`src/rtl/aes_stage_sequencer_if.sv`:
```
// aes_stage_sequencer_if: handshake bundle between the round sequencer and its stage blocks
interface aes_stage_sequencer_if;
    logic       start;
    logic [3:0] stage_done;
    logic [3:0] stage_rst;
    logic [3:0] stage_valid;
    logic       key_req;
    logic [3:0] round;
    logic [1:0] stage_sel;
    logic       busy;
    logic       done;
    logic       error;
    modport master (
        output start, stage_done,
        input  stage_rst, stage_valid, key_req, round, stage_sel, busy, done, error
    );
    modport slave (
        input  start, stage_done,
        output stage_rst, stage_valid, key_req, round, stage_sel, busy, done, error
    );
endinterface

```
`src/rtl/aes_stage_sequencer.sv`:
```
// aes_stage_sequencer: walks SB/SR/MC/ARK through NR rounds with clear-launch-wait per stage
module aes_stage_sequencer #(
    parameter int NR      = 10,
    parameter int TIMEOUT = 1048576,
    parameter int TW      = 21
) (
    input logic clk,
    input logic rst,
    aes_stage_sequencer_if.slave bus
);
    typedef enum logic [2:0] {IDLE, CLR, LAUNCH, WAIT, FINISH, ERROR} state_t;
    localparam logic [3:0]    NRW  = 4'(NR);
    localparam logic [TW-1:0] TMAX = TW'(TIMEOUT - 1);
    if (!(NR == 10 || NR == 12 || NR == 14)) begin : g_bad_nr
        $error("aes_stage_sequencer: NR must be 10, 12 or 14");
    end
    if (longint'(TIMEOUT) >= (longint'(1) << TW)) begin : g_bad_tw
        $error("aes_stage_sequencer: TW too narrow for TIMEOUT");
    end
    state_t        state;
    logic [TW-1:0] cnt;
    logic [1:0]    nxt_sel;
    logic          last;
    // final round skips MC: SR hands straight to ARK
    always_comb begin
        last    = bus.stage_sel == 2'd3 && bus.round == NRW;
        nxt_sel = bus.stage_sel == 2'd3 ? 2'd0 :
                  (bus.stage_sel == 2'd1 && bus.round == NRW) ? 2'd3 : bus.stage_sel + 2'd1;
    end
    always_ff @(posedge clk or posedge rst) begin
        if (rst) begin
            state           <= IDLE;
            cnt             <= '0;
            bus.stage_rst   <= '0;
            bus.stage_valid <= '0;
            bus.key_req     <= 1'b0;
            bus.round       <= '0;
            bus.stage_sel   <= '0;
            bus.busy        <= 1'b0;
            bus.done        <= 1'b0;
            bus.error       <= 1'b0;
        end else begin
            bus.stage_rst   <= '0;
            bus.stage_valid <= '0;
            bus.key_req     <= 1'b0;
            bus.done        <= 1'b0;
            case (state)
                IDLE: if (bus.start) begin
                    bus.round     <= '0;
                    bus.stage_sel <= 2'd3;
                    bus.error     <= 1'b0;
                    bus.busy      <= 1'b1;
                    bus.stage_rst <= 4'b1000;
                    state         <= CLR;
                end
                CLR: begin
                    bus.stage_valid <= 4'b0001 << bus.stage_sel;
                    bus.key_req     <= bus.stage_sel == 2'd3;
                    state           <= LAUNCH;
                end
                LAUNCH: begin
                    cnt   <= '0;
                    state <= WAIT;
                end
                WAIT: if (bus.stage_done[bus.stage_sel]) begin
                    if (last) begin
                        bus.done <= 1'b1;
                        bus.busy <= 1'b0;
                        state    <= FINISH;
                    end else begin
                        bus.round     <= bus.stage_sel == 2'd3 ? bus.round + 4'd1 : bus.round;
                        bus.stage_sel <= nxt_sel;
                        bus.stage_rst <= 4'b0001 << nxt_sel;
                        state         <= CLR;
                    end
                end else if (cnt == TMAX) begin
                    bus.error     <= 1'b1;
                    bus.busy      <= 1'b0;
                    bus.stage_rst <= 4'b1111;
                    state         <= ERROR;
                end else begin
                    cnt <= cnt + 1'b1;
                end
                default: state <= IDLE;
            endcase
        end
    end
endmodule

```
`src/flat_wrapper.sv`:
```
// flat-port wrapper written by rule: the top's interface ports become plain ports
module aes_stage_sequencer_flat 
#(
    parameter int NR      = 10,
    parameter int TIMEOUT = 1048576,
    parameter int TW      = 21
)
  (clk, rst, bus_start, bus_stage_done, bus_stage_rst, bus_stage_valid, bus_key_req, bus_round, bus_stage_sel, bus_busy, bus_done, bus_error);
  aes_stage_sequencer_if bus_i ();
  input logic clk;
  input logic rst;
  input wire logic [$bits(bus_i.start)-1:0] bus_start;
  input wire logic [$bits(bus_i.stage_done)-1:0] bus_stage_done;
  output wire logic [$bits(bus_i.stage_rst)-1:0] bus_stage_rst;
  output wire logic [$bits(bus_i.stage_valid)-1:0] bus_stage_valid;
  output wire logic [$bits(bus_i.key_req)-1:0] bus_key_req;
  output wire logic [$bits(bus_i.round)-1:0] bus_round;
  output wire logic [$bits(bus_i.stage_sel)-1:0] bus_stage_sel;
  output wire logic [$bits(bus_i.busy)-1:0] bus_busy;
  output wire logic [$bits(bus_i.done)-1:0] bus_done;
  output wire logic [$bits(bus_i.error)-1:0] bus_error;
  assign bus_i.start = bus_start;
  assign bus_i.stage_done = bus_stage_done;
  assign bus_stage_rst = bus_i.stage_rst;
  assign bus_stage_valid = bus_i.stage_valid;
  assign bus_key_req = bus_i.key_req;
  assign bus_round = bus_i.round;
  assign bus_stage_sel = bus_i.stage_sel;
  assign bus_busy = bus_i.busy;
  assign bus_done = bus_i.done;
  assign bus_error = bus_i.error;
  aes_stage_sequencer #(.NR(NR), .TIMEOUT(TIMEOUT), .TW(TW)) u_core (.clk(clk), .rst(rst), .bus(bus_i));
endmodule
```
`config.mk`:
```
export PLATFORM = asap7
export DESIGN_NAME = aes_stage_sequencer_flat
export DESIGN_NICKNAME = d
export VERILOG_FILES = /design/src/rtl/aes_stage_sequencer_if.sv /design/src/rtl/aes_stage_sequencer.sv /design/src/flat_wrapper.sv
export SDC_FILE = /design/constraint.sdc
export NUM_CORES = 1
export LEC_CHECK = 0
export BUFFER_PORTS_ARGS = -buffer_cell BUFx2_ASAP7_75t_R
export CAP_MARGIN = 0
export CELL_PAD_IN_SITES_DETAIL_PLACEMENT = 1
export CELL_PAD_IN_SITES_GLOBAL_PLACEMENT = 1
export CORE_ASPECT_RATIO = 1.5
export CORE_MARGIN = 1
export CORE_UTILIZATION = 30
export CORNER = WC
export CTS_CLUSTER_DIAMETER = 25
export DETAILED_ROUTE_END_ITERATION = 10
export GPL_TIMING_DRIVEN = 0
export HOLD_SLACK_MARGIN = 12.0
export MAX_ROUTING_LAYER = M5
export PLACE_DENSITY_LB_ADDON = 0.1
export SLEW_MARGIN = 20
export SYNTH_ARGS = -nofsm -noshare
export SYNTH_HDL_FRONTEND = slang
export SYNTH_SLANG_ARGS = --single-unit
```
`constraint.sdc`:
```
# times in ps, capacitances in fF
create_clock -name clk -period 1010 [get_ports clk]
set_clock_uncertainty 20 [all_clocks]
set_input_delay 101 -clock clk [delete_from_list [all_inputs] [get_ports clk]]
set_output_delay 101 -clock clk [all_outputs]
set_load 2 [all_outputs]
```
==> key figures, run 1 <==
Drt
  – Wire length on M4: 22 um
  – Highest metal layer used by the detailed router: M5
  – DRT Pass-1 Iters: 3
  – Post-detailed-route count of antenna-violating nets: 0
  – Sum of routed wire segments on M2: 316 um
  – M3 WL post-DR: 501 um
  – Initial DRC count: 42
  – Remaining DRCs: 0
  – Routed length per instance: 1.975 um
  – Vias after detailed routing: 2653
  – Routed WL: 867 um
  – DR vias/cell: 6.043

Setup path
  – Depth of the worst register-to-register path: 7
  – Type of the worst setup path: flop to flop
  – Biggest fanout along the worst timing path: 10
  – Worst R2R Setup Slack: 472 ps
  – Startpoint of the lowest-slack register-to-register path: u_core.cnt[5]
  – Launching element type of the critical path: flop
  – Startpoint of the most critical setup path: u_core.cnt[5]
  – CP endpoint kind: flop
  – FF-to-FF End: u_core.cnt[18]
  – Critical path destination: u_core.cnt[18]
  – Worst path arrival time: 568 ps
  – Data required time of the critical path: 1040 ps

Clocking
  – TritonCTS clock tree: done
  – Clock latency at the later pin of the worst-skew pair: 83 ps
  – Root buf cell: BUFx4_ASAP7_75t_R
  – Reg clk slew, reported paths: 38 ps
  – CTS Hold Buffers Added: 0
  – Number of CTS-inserted buffers: 5
  – Post-CTS Resized: 0
  – Post-CTS setup repair buffer count: 0
  – Number of clock sinks: 41
  – H-tree levels: 2
  – Clock buffer depth: 2

STA
  – Slew at the pin closest to its max-slew limit: 122.2 ps
  – Setup TNS: 0 ps
  – Max Transition Viols Final: 0
  – Number of setup violations in the final report: 0
  – Relative slew margins: 0.6180
  – Fin crit share: 0.5326
  – Worst hold slack after final layout: 15.98 ps
  – Final hold vios: 0
  – Unrepaired setup endpoints after global routing: no
  – Max Clk Rate: 1.859 GHz
  – Final Critical Period: 537.9 ps

GRT
  – Total routing usage reported by global routing: 0.08397
  – Number of global-route vias before repair: 2663
  – Maximum number of pins on one net before global-route repair: 23
  – Sum of overflow across all layers after global routing: 0
  – First-pass GRT wire length: 1386 um

Yosys
  – Fraction of synthesized cell area taken by the top area cell type: 0.4262
  – Sequential element share of the synthesized area: 0.4262
  – FF+latch count, synth: 41
  – Number of warnings reported in the yosys synthesis log: 1
  – Xor/xnor share of the synthesized area: 0
  – Most frequent cell after synthesis: INVx1_ASAP7_75t_R
  – Synthesized area divided by synthesized cell count: 0.1361 um^2
  – Post-Syn Instances: 268
  – Post-synthesis share of cell area spent on full adders, half adders and majority gates: 0
  – Number of unique standard cell types used by synthesis: 36
  – Largest area contributor in the netlist: DFFASRHQNx1_ASAP7_75t_R
  – Async S/R FF share, synth: 1.000
  – Netlist Area Pre-Place: 36.47 um^2
  – Simple-gate share of the synthesized area: 0.2867
  – Largest cells by area after synthesis: DFFASRHQNx1_ASAP7_75t_R (43%), INVx1_ASAP7_75t_R (5.4%), OR3x1_ASAP7_75t_R (4.8%)
  – Compound-cell area share of the yosys netlist: 0.1747
  – Commonest cells in the netlist: INVx1_ASAP7_75t_R (45), DFFASRHQNx1_ASAP7_75t_R (41), OR3x1_ASAP7_75t_R (20)
  – Ys flop type: DFFASRHQNx1_ASAP7_75t_R
  – Dominant combinational cell family by area after synthesis: simple AND/OR/NAND/NOR gates

Floorplan
  – Boundary Pins: 25
  – Number of rows created at floorplan: 49
  – Die ar.: 170.5 um^2
  – Initial Util: 0.3075
  – Width of the die: 11.00 um
  – Core ar.: 118.6 um^2
  – DIE HEIGHT: 15.50 um

Run
  – Max-capacitance violation count: 0

Layout
  – Final layout net count: 347
  – Area grow syn2layout: 20.51%
  – Number of antenna diodes: 0
  – Register area: 15.54 um^2
  – Total area of multi-input combinational cells: 16.83 um^2
  – Total of fill cells in the finished design: 761
  – Share of post-route cells with drive strength above 1: 0.3079

Power and ir drop
  – Leak pwr: 0.4510 uW
  – Sequential group share of total power: 0.291
  – Cell Pwr Density: 3447 nW/um^2
  – Logic gate share of total power: 0.554
  – Switching power as a share of total power: 0.4556
  – Pint: 82.01 uW
  – Power Total: 151.5 uW
  – Worst IR Drop VDD: 0.0008510 V
  – Clock network fraction of total power: 0.155
  – Net switching component of the power: 69.00 uW

Place
  – Count of buffers inserted at the top-level ports: 24
  – DP Wirelength: 649.6 um
  – Placer congestion estimate: 0.5521

Min path
  – Worst min path class: input port to asynchronous set/reset pin

Status
  – Run status: finished, final reports clean
## layout by cell type, fill, tap and decap left out, types with 3 or more instances in the layout
cell type	instances
OR2x2_ASAP7_75t_R	6
NOR3x1_ASAP7_75t_R	7
AND3x1_ASAP7_75t_R	12
INVx1_ASAP7_75t_R	44
AO21x1_ASAP7_75t_R	8
AO32x1_ASAP7_75t_R	5
OR3x1_ASAP7_75t_R	20
AND5x1_ASAP7_75t_R	3
OAI21x1_ASAP7_75t_R	8
OA211x2_ASAP7_75t_R	8
OA22x2_ASAP7_75t_R	5
BUFx2_ASAP7_75t_R	37
OA21x2_ASAP7_75t_R	7
BUFx6f_ASAP7_75t_R	6
NAND2x1_ASAP7_75t_R	10
AND4x1_ASAP7_75t_R	3
INVx3_ASAP7_75t_R	3
NOR2x1_ASAP7_75t_R	12
TIEHIx1_ASAP7_75t_R	41
DFFASRHQNx1_ASAP7_75t_R	41
AOI21x1_ASAP7_75t_R	4
OR5x1_ASAP7_75t_R	3
BUFx4_ASAP7_75t_R	5
AND4x2_ASAP7_75t_R	5
AND2x2_ASAP7_75t_R	10
BUFx3_ASAP7_75t_R	3
OR4x1_ASAP7_75t_R	10
## worst min path at each step
stage	startpoint	to	slack, ps
2_1_floorplan	u_core.cnt[20]	u_core.cnt[20]	58
3_3_place_gp	u_core.cnt[20]	u_core.cnt[20]	61
3_5_place_dp	u_core.cnt[20]	u_core.cnt[20]	63
4_1_cts	rst	u_core.bus.stage_valid[0]	16
5_1_grt	rst	u_core.bus.key_req	14
6_report	rst	u_core.bus.stage_valid[0]	16
## registers in the layout, indices dropped and copies added (netlist names)
name                    cells
u_core.cnt                 21
u_core.bus.round            4
u_core.bus.stage_rst        4
u_core.bus.stage_valid      3
u_core.state                3
u_core.bus.stage_sel        2
u_core.bus.busy             1
u_core.bus.done             1
u_core.bus.error            1
u_core.bus.key_req          1
## cells by family (layout without fill, tap and decap cells)
logic type / Yosys count / count (layout)
compound gates: 53 / 53
flops: 41 / 41
other cells: 1 / 41
buf+inv: 67 / 100
simple gates: 106 / 106
## per-layer routing
| layer | vias to the layer above | GRT usage |
|---|---|---|
| M7 | - | - |
| M6 | 0 | - |
| M5 | 0 | 0.02022 |
| M4 | 22 | 0.01009 |
| M3 | 75 | 0.1537 |
| M2 | 1533 | 0.1242 |
| M1 | 1023 | - |
## power groups by stage
stage	registers (uW)	logic [uW]	clock network [uW]
2_1_floorplan	43.8	66.4	0
3_3_place_gp	45.0	84.9	0
3_5_place_dp	45.0	85.3	0
4_1_cts	44.2	85.7	24.1
5_1_grt	44.7	89.5	25.3
6_report	44.1	83.8	23.5
## layout make-up
type                    count  share of cell area
plain buffers              21             0.04579
clock buffers               7             0.01725
clock inverters             1            0.001659
inverters                  46             0.04711
multi-input cells         159              0.3829
flip-flops and latches     41              0.3537
well taps                  98             0.06503
tie cells                  41             0.04081
repair buffers             25             0.04579
## per-stage QoR
step           worst slack (ps)  cells  cell area (um^2)    util
2_1_floorplan             527.0    308             38.21       -
3_3_place_gp              473.1    430             42.82  0.3611
3_5_place_dp              473.9    431             43.11  0.3635
4_1_cts                   469.1    439             43.94  0.3705
5_1_grt                   454.0    439             43.94  0.3705
6_report                  472.1    439             43.94  0.3705
## critical path: stages, from the launching register on
cell and delay, ps:
DFFASRHQNx1_ASAP7_75t_R 122, OR5x1_ASAP7_75t_R 97, OR3x2_ASAP7_75t_R 74, NOR3x1_ASAP7_75t_R 35, BUFx6f_ASAP7_75t_R 42, BUFx6f_ASAP7_75t_R 39
OAI21x1_ASAP7_75t_R 37, AOI22x1_ASAP7_75t_R 34
No activity file was read; power rests on OpenSTA's default activity.
==> inputs of run 2 (changes only) <==
==> constraint.sdc (replaced) <==
# times in ps, capacitances in fF
create_clock -name clk -period 530 [get_ports clk]
set_clock_uncertainty 20 [all_clocks]
set_input_delay 53 -clock clk [delete_from_list [all_inputs] [get_ports clk]]
set_output_delay 53 -clock clk [all_outputs]
set_load 2 [all_outputs]
==> key figures, run 2 (synthesized netlist as in run 1, its figures left out) <==
Clocking
  – H-tree levels: 2 (unchanged)
  – Number of clock sinks: 41 (unchanged)
  – Reg clk slew, reported paths: 37 ps (was 38 ps)
  – Clock buffer depth: 2 (unchanged)
  – TritonCTS clock tree: done (unchanged)
  – Root buf cell: BUFx4_ASAP7_75t_R (unchanged)
  – Post-CTS Resized: 0 (unchanged)
  – Number of CTS-inserted buffers: 5 (unchanged)
  – Clock latency at the later pin of the worst-skew pair: 82 ps (was 83 ps)

Setup path
  – Data required time of the critical path: 565 ps (was 1040 ps)
  – Critical path destination: u_core.cnt[4] (was u_core.cnt[18])
  – Depth of the worst register-to-register path: 8 (was 7)
  – Worst-path cell chain: OR4x1 -> OR4x1 -> NOR3x1 -> BUFx6f -> BUFx6f -> OR3x1 -> OA211x2 -> BUFx2 (was OR5x1 -> OR3x2 -> NOR3x1 -> BUFx6f -> BUFx6f -> OAI21x1 -> AOI22x1)
  – Launching element type of the critical path: flop (unchanged)
  – CP endpoint kind: flop (unchanged)
  – Bufs and invs on worst path: 3 (was 2)
  – Startpoint of the lowest-slack register-to-register path: u_core.cnt[14] (was u_core.cnt[5])
  – FF-to-FF End: u_core.cnt[4] (was u_core.cnt[18])
  – Biggest fanout along the worst timing path: 8 (was 10)
  – Number of stages on the worst setup path: 8 (was 7)
  – Top cell family by delay on the critical path: simple AND/OR/NAND/NOR gates (unchanged)
  – Worst R2R Setup Slack: 16 ps (was 472 ps)
  – Type of the worst setup path: flop to flop (unchanged)
  – Slowest stage delay, CP: 104 ps (was 122 ps)
  – Worst path slowest cell: DFFASRHQNx1_ASAP7_75t_R (unchanged)
  – Startpoint of the most critical setup path: u_core.cnt[14] (was u_core.cnt[5])
  – Worst path arrival time: 549 ps (was 568 ps)

STA
  – Unrepaired setup endpoints after global routing: no (unchanged)
  – Relative slew margins: 0.6166 (was 0.6180)
  – Max Clk Rate: 1.945 GHz (was 1.859 GHz)
  – Max Transition Viols Final: 0 (unchanged)
  – Final hold vios: 0 (unchanged)
  – Slew at the pin closest to its max-slew limit: 122.7 ps (was 122.2 ps)
  – Final Critical Period: 514.1 ps (was 537.9 ps)
  – Number of setup violations in the final report: 0 (unchanged)
  – Setup TNS: 0 ps (unchanged)
  – Smallest setup slack after layout: 15.87 ps (was 472.1 ps)
  – Fin crit share: 0.9701 (was 0.5326)

Floorplan
  – Number of rows created at floorplan: 49 (unchanged)
  – Core ar.: 118.6 um^2 (unchanged)
  – Initial Util: 0.3075 (unchanged)
  – DIE HEIGHT: 15.50 um (unchanged)
  – Die ar.: 170.5 um^2 (unchanged)
  – Width of the die: 11.00 um (unchanged)
  – Boundary Pins: 25 (unchanged)

Place
  – Pre-CTS worst setup slack: -6.134 ps (was 473.9 ps)
  – DP Wirelength: 649.6 um (unchanged)
  – Cell Count Post-Placement: 431 (unchanged)
  – Count of buffers inserted at the top-level ports: 24 (unchanged)
  – Placer congestion estimate: 0.5521 (unchanged)

GRT
  – First-pass GRT wire length: 1403 um (was 1386 um)
  – Maximum number of pins on one net before global-route repair: 23 (unchanged)
  – Number of global-route vias before repair: 2700 (was 2663)
  – Total routing usage reported by global routing: 0.08498 (was 0.08397)
  – Sum of overflow across all layers after global routing: 0 (unchanged)

Layout
  – Number of flip-flops under the largest register name: 21 (unchanged)
  – Most common library cell in the layout ignoring fill and taps: BUFx2_ASAP7_75t_R (was INVx1_ASAP7_75t_R)
  – Final layout net count: 365 (was 347)
  – Share of post-route cells with drive strength above 1: 0.3426 (was 0.3079)
  – Commonest cells after routing, fill and taps aside: BUFx2_ASAP7_75t_R (54), INVx1_ASAP7_75t_R (44), DFFASRHQNx1_ASAP7_75t_R (41), TIEHIx1_ASAP7_75t_R (41), OR3x1_ASAP7_75t_R (20) (was INVx1_ASAP7_75t_R (44), DFFASRHQNx1_ASAP7_75t_R (41), TIEHIx1_ASAP7_75t_R (41))
  – Area grow syn2layout: 24.31% (was 20.51%)
  – Post-route non-filler standard cell count: 457 (was 439)
  – Final core occ: 0.3822 (was 0.3705)
  – Number of antenna diodes: 0 (unchanged)
  – Register containing the most flip-flops in the final layout: u_core.cnt (unchanged)
  – Regs by FF count: u_core.cnt (21), u_core.bus.round (4), u_core.bus.stage_rst (4) (unchanged)

Power and ir drop
  – Worst IR Drop VDD: 0.001804 V (was 0.0008510 V)
  – Sequential group share of total power: 0.288 (was 0.291)
  – Pint: 158.1 uW (was 82.01 uW)
  – Clock network fraction of total power: 0.154 (was 0.155)
  – Switching power as a share of total power: 0.4548 (was 0.4556)
  – Cell Pwr Density: 6415 nW/um^2 (was 3447 nW/um^2)
  – Logic gate share of total power: 0.557 (was 0.554)
  – Net switching component of the power: 132.2 uW (was 69.00 uW)
  – Leak pwr: 0.4817 uW (was 0.4510 uW)

Run
  – Max-capacitance violation count: 0 (unchanged)

Drt
  – Vias after detailed routing: 2710 (was 2653)
  – Post-detailed-route count of antenna-violating nets: 0 (unchanged)
  – DR vias/cell: 5.930 (was 6.043)
  – Routed length per instance: 1.923 um (was 1.975 um)
  – Routed WL: 879 um (was 867 um)
  – DRT Pass-1 Iters: 3 (unchanged)
  – M3 WL post-DR: 513 um (was 501 um)
  – Initial DRC count: 36 (was 42)
  – Wire length on M4: 27 um (was 22 um)
  – Sum of routed wire segments on M2: 315 um (was 316 um)
  – Remaining DRCs: 0 (unchanged)

Min path
  – Worst hold path startpoint: bus_start
  – Worst min path class: input port to flop (was input port to asynchronous set/reset pin)

Status
  – Run status: finished, final reports clean (unchanged)
[run 2: cell types whose count changed in the layout (fill, tap and decap cells not counted)]
cell / change
BUFx2_ASAP7_75t_R: +17
BUFx6f_ASAP7_75t_R: +1
[run 2: how the worst min path moves through the flow]
stage | cells past startpoint | end | slack, ps
global route | 3 | u_core.state[0] | 16
global placement | 1 | u_core.cnt[20] | 61
floorplan | 1 | u_core.cnt[20] | 58
finish | 3 | u_core.state[0] | 20
detailed placement | 1 | u_core.cnt[20] | 63
CTS | 3 | u_core.state[0] | 18
[run 2: worst register-to-register path: cells and delay by family, from the launching register on]
kind,cells,stage delay (ps)
compound gates,1,40
buf+inv,3,95
flops,1,104
simple gates,4,229
[run 2: cell type report]
class,instances,area [um^2]
timing repair buffer,43,3.397
fill,769,73.26
buffer,21,2.012
multi-input combinational,159,16.83
sequential,41,15.54
tap,98,2.858
clock inverter,1,0.07290
clock buffer,7,0.7582
inverter,46,2.070
tie,41,1.793
[run 2: what timing repair did]
| item | in CTS | in global routing |
|---|---|---|
| hold endpoints to repair | 20 | 0 |
| pin swaps | 1 | 4 |
| setup buffers | 4 | 11 |
| hold buffers | 3 | 0 |
| setup endpoints to repair | 4 | 4 |
[run 2: power by group through the flow]
stage               Combinational, uW  Sequential, uW  Clock [uW]
floorplan                         126            83.4           0
global route                      173            85.1        48.1
CTS                               165            84.1        45.9
finish                            162            83.9        44.9
detailed placement                162            85.7           0
global placement                  161            85.7           0
[run 2: routing by layer]
layer / track usage / vias to the layer above / share of wire
M2: 0.1263 / 1561 / 0.36
M1: - / 1059 / -
M6: - / 0 / 0
M5: 0.01927 / 0 / 0.027
M3: 0.1560 / 68 / 0.58
M4: 0.01009 / 22 / 0.031
M7: - / - / 0
[run 2: through the flow]
step / instance area (um^2) / total power (uW) / hold slack [ps]
floorplan: 38.21 / 209.8 / 58.04
global placement: 42.82 / 247.2 / 60.69
detailed placement: 43.11 / 248.0 / 62.91
CTS: 44.45 / 294.7 / 17.97
global route: 45.33 / 306.3 / 16.13
finish: 45.33 / 290.8 / 19.90
==> inputs of run 3 (changes only) <==
--- a/config.mk
+++ b/config.mk
@@ -5,6 +5,7 @@
 export SDC_FILE = /design/constraint.sdc
 export NUM_CORES = 1
 export LEC_CHECK = 0
+export ABC_AREA = 1
 export BUFFER_PORTS_ARGS = -buffer_cell BUFx2_ASAP7_75t_R
 export CAP_MARGIN = 0
 export CELL_PAD_IN_SITES_DETAIL_PLACEMENT = 1
==> key figures, run 3 <==
Status
  – Run status: finished, final reports clean (unchanged)

Power and ir drop
  – Worst IR Drop VDD: 0.001566 V (was 0.001804 V)
  – Leak pwr: 0.5338 uW (was 0.4817 uW)
  – Cell Pwr Density: 5618 nW/um^2 (was 6415 nW/um^2)
  – Power Total: 291.8 uW (was 290.8 uW)

Floorplan
  – Number of rows created at floorplan: 54 (was 49)
  – Initial Util: 0.3045 (was 0.3075)
  – Boundary Pins: 25 (unchanged)
  – Width of the die: 11.79 um (was 11.00 um)
  – Die ar.: 196.8 um^2 (was 170.5 um^2)
  – DIE HEIGHT: 16.69 um (was 15.50 um)
  – Core ar.: 141.7 um^2 (was 118.6 um^2)

Layout
  – Area grow syn2layout: 20.34% (was 24.31%)
  – Share of post-route cells with drive strength above 1: 0.3033 (was 0.3426)
  – Most common library cell in the layout ignoring fill and taps: INVx1_ASAP7_75t_R (was BUFx2_ASAP7_75t_R)
  – Commonest cells after routing, fill and taps aside: INVx1_ASAP7_75t_R (48), DFFASRHQNx1_ASAP7_75t_R (41), TIEHIx1_ASAP7_75t_R (41) (was BUFx2_ASAP7_75t_R (54), INVx1_ASAP7_75t_R (44), DFFASRHQNx1_ASAP7_75t_R (41), TIEHIx1_ASAP7_75t_R (41), OR3x1_ASAP7_75t_R (20))
  – Number of flip-flops under the largest register name: 21 (unchanged)
  – Final layout net count: 395 (was 365)
  – Total of fill cells in the finished design: 862 (was 769)
  – Cell area after layout: 51.93 um^2 (was 45.33 um^2)
  – Number of antenna diodes: 0 (unchanged)
  – Regs by FF count: u_core.cnt (21), u_core.bus.round (4), u_core.bus.stage_rst (4) (unchanged)
  – Final core occ: 0.3665 (was 0.3822)
  – Register containing the most flip-flops in the final layout: u_core.cnt (unchanged)

Setup path
  – Slowest stage delay, CP: 114 ps (was 104 ps)
  – Top cell family by delay on the critical path: simple AND/OR/NAND/NOR gates (unchanged)
  – Launching element type of the critical path: flop (unchanged)
  – Data required time of the critical path: 567 ps (was 565 ps)
  – Bufs and invs on worst path: 1 (was 3)
  – Type of the worst setup path: flop to flop (unchanged)
  – Biggest fanout along the worst timing path: 10 (was 8)
  – Worst path slowest cell: DFFASRHQNx1_ASAP7_75t_R (unchanged)
  – CP endpoint kind: flop (unchanged)
  – Worst-path cell chain: NOR2x2 -> NAND2x2 -> NOR2x2 -> NAND2x2 -> NOR2x1 -> AOI21x1 -> BUFx6f -> OAI21x1 -> NAND2x2 (was OR4x1 -> OR4x1 -> NOR3x1 -> BUFx6f -> BUFx6f -> OR3x1 -> OA211x2 -> BUFx2)
  – Cell with the most instances on the worst path: NAND2x2_ASAP7_75t_R
  – Worst R2R Setup Slack: 31 ps (was 16 ps)
  – Worst path arrival time: 536 ps (was 549 ps)

Clocking
  – TritonCTS clock tree: done (unchanged)
  – Number of CTS-inserted buffers: 5 (unchanged)
  – H-tree levels: 2 (unchanged)
  – Reg clk slew, reported paths: 39 ps (was 37 ps)
  – Clock latency at the later pin of the worst-skew pair: 83 ps (was 82 ps)
  – Number of clock sinks: 41 (unchanged)
  – Root buf cell: BUFx4_ASAP7_75t_R (unchanged)
  – Clock buffer depth: 2 (unchanged)

Yosys
  – Number of unique standard cell types used by synthesis: 29 (was 36)
  – Async S/R FF share, synth: 1.000 (unchanged)
  – Synthesized area divided by synthesized cell count: 0.1410 um^2 (was 0.1361 um^2)
  – Largest area contributor in the netlist: DFFASRHQNx1_ASAP7_75t_R (unchanged)
  – Post-Syn Instances: 306 (was 268)
  – FF+latch count, synth: 41 (unchanged)
  – Netlist Area Pre-Place: 43.16 um^2 (was 36.47 um^2)
  – Most frequent cell after synthesis: INVx1_ASAP7_75t_R (unchanged)
  – Sequential element share of the synthesized area: 0.3601 (was 0.4262)
  – Largest cells by area after synthesis: DFFASRHQNx1_ASAP7_75t_R (36%), NAND3x2_ASAP7_75t_R (6.8%), NAND2x1_ASAP7_75t_R (6.3%) (was DFFASRHQNx1_ASAP7_75t_R (43%), INVx1_ASAP7_75t_R (5.4%), OR3x1_ASAP7_75t_R (4.8%))
  – Commonest cells in the netlist: INVx1_ASAP7_75t_R (49), DFFASRHQNx1_ASAP7_75t_R (41), NAND2x1_ASAP7_75t_R (31) (was INVx1_ASAP7_75t_R (45), DFFASRHQNx1_ASAP7_75t_R (41), OR3x1_ASAP7_75t_R (20))
  – Ys flop type: DFFASRHQNx1_ASAP7_75t_R (unchanged)
  – Number of warnings reported in the yosys synthesis log: 1 (unchanged)
  – Fraction of synthesized cell area taken by the top area cell type: 0.3601 (was 0.4262)

STA
  – Fin crit share: 0.9407 (was 0.9701)
  – Number of setup violations in the final report: 0 (unchanged)
  – Max Clk Rate: 2.006 GHz (was 1.945 GHz)
  – Max Transition Viols Final: 0 (unchanged)
  – Slew at the pin closest to its max-slew limit: 134.9 ps (was 122.7 ps)
  – Relative slew margins: 0.5783 (was 0.6166)
  – Smallest setup slack after layout: 31.41 ps (was 15.87 ps)
  – Final hold vios: 0 (unchanged)
  – Unrepaired setup endpoints after global routing: no (unchanged)
  – Final Critical Period: 498.6 ps (was 514.1 ps)
  – Setup TNS: 0 ps (unchanged)

Drt
  – Post-detailed-route count of antenna-violating nets: 0 (unchanged)
  – Sum of routed wire segments on M2: 290 um (was 315 um)
  – Initial DRC count: 28 (was 36)
  – Vias after detailed routing: 2606 (was 2710)
  – Routed WL: 817 um (was 879 um)
  – Highest metal layer used by the detailed router: M5 (unchanged)
  – Remaining DRCs: 0 (unchanged)
  – DRT Pass-1 Iters: 2 (was 3)
  – M3 WL post-DR: 482 um (was 513 um)
  – Wire length on M4: 28 um (was 27 um)
  – Routed length per instance: 1.644 um (was 1.923 um)
  – DR vias/cell: 5.243 (was 5.930)

Place
  – Placer congestion estimate: 0.5009 (was 0.5521)
  – Pre-CTS worst setup slack: 4.465 ps (was -6.134 ps)
  – DP Wirelength: 663.2 um (was 649.6 um)
  – Placed standard-cell area: 50.27 um^2 (was 43.11 um^2)
  – Count of buffers inserted at the top-level ports: 24 (unchanged)

GRT
  – Number of global-route vias before repair: 2705 (was 2700)
  – Sum of overflow across all layers after global routing: 0 (unchanged)
  – First-pass GRT wire length: 1349 um (was 1403 um)
  – Maximum number of pins on one net before global-route repair: 18 (was 23)
  – Total routing usage reported by global routing: 0.07060 (was 0.08498)

Min path
  – Worst min path class: input port to flop (unchanged)

Run
  – Max-capacitance violation count: 0 (unchanged)
-- run 3: timing repair --
action / in CTS / in global routing
resized for setup: 0 / 0
hold buffers: 5 / 0
endpoints found under the setup margin: 1 / 21
pin swaps: 1 / 1
setup buffers: 1 / 3
endpoints found under the hold margin: 13 / 0
-- run 3: path summary, 6_finish.rpt --
check | start | to | cells after the start
hold reg to reg | u_core.cnt[20] | u_core.cnt[20] | 1
min in group asynchronous | rst | u_core.bus.round[2] | 5
setup / recovery | u_core.cnt[0] | u_core.cnt[3] | 9
setup reg to reg | u_core.cnt[0] | u_core.cnt[3] | 9
hold / removal | bus_stage_done[0] | u_core.bus.stage_rst[1] | 4
max in group asynchronous | rst | u_core.cnt[16] | 6
-- run 3: area by class of cell --
cell class	count	area (um^2)	area share
sequential	41	15.54	0.2993
tie	41	1.793	0.03453
multi-input combinational	200	23.93	0.4607
clock buffer	7	0.9185	0.01769
tap	108	3.149	0.06064
inverter	54	2.493	0.04801
clock inverter	1	0.08748	0.001684
timing repair buffer	35	2.843	0.05474
buffer	10	1.181	0.02274
-- run 3: per-layer routing --
metal  vias up  global-route usage
M4          11             0.01133
M3          40              0.1319
M1        1070                   -
M6           0                   -
M2        1485              0.1006
M7           -                   -
M5           0             0.01452
-- run 3: cells by family (layout without fill, tap and decap cells) --
family	count (synthesis)	after routing	synth area share
buffers and inverters	64	107	0.08446
other	1	41	0.001014
flip-flops	41	41	0.3601
AO/OA/AOI/OAI	58	58	0.1483
XOR/XNOR	13	13	0.04831
AND/OR/NAND/NOR	129	129	0.3578
-- run 3: where the power goes --
| part | switching (uW) | total [uW] | internal, uW |
|---|---|---|---|
| sequential | 9.32 | 74.4 | 65.0 |
| combinational | 106 | 165 | 58.2 |
| clock | 25.7 | 52.2 | 26.5 |
| total | 141 | 292 | 150 |
-- run 3: metrics by stage --
| step | std cells | hold slack (ps) |
|---|---|---|
| floorplan | 346 | 57.49 |
| global placement | 478 | 62.28 |
| detailed placement | 480 | 53.28 |
| CTS | 494 | 24.66 |
| global route | 497 | 23.62 |
| finish | 497 | 26.94 |
-- run 3: worst min-delay path: stages --
cell	delay (ps)
BUFx2_ASAP7_75t_R	23
BUFx2_ASAP7_75t_R	28
AND3x1_ASAP7_75t_R	23
AO21x1_ASAP7_75t_R	28
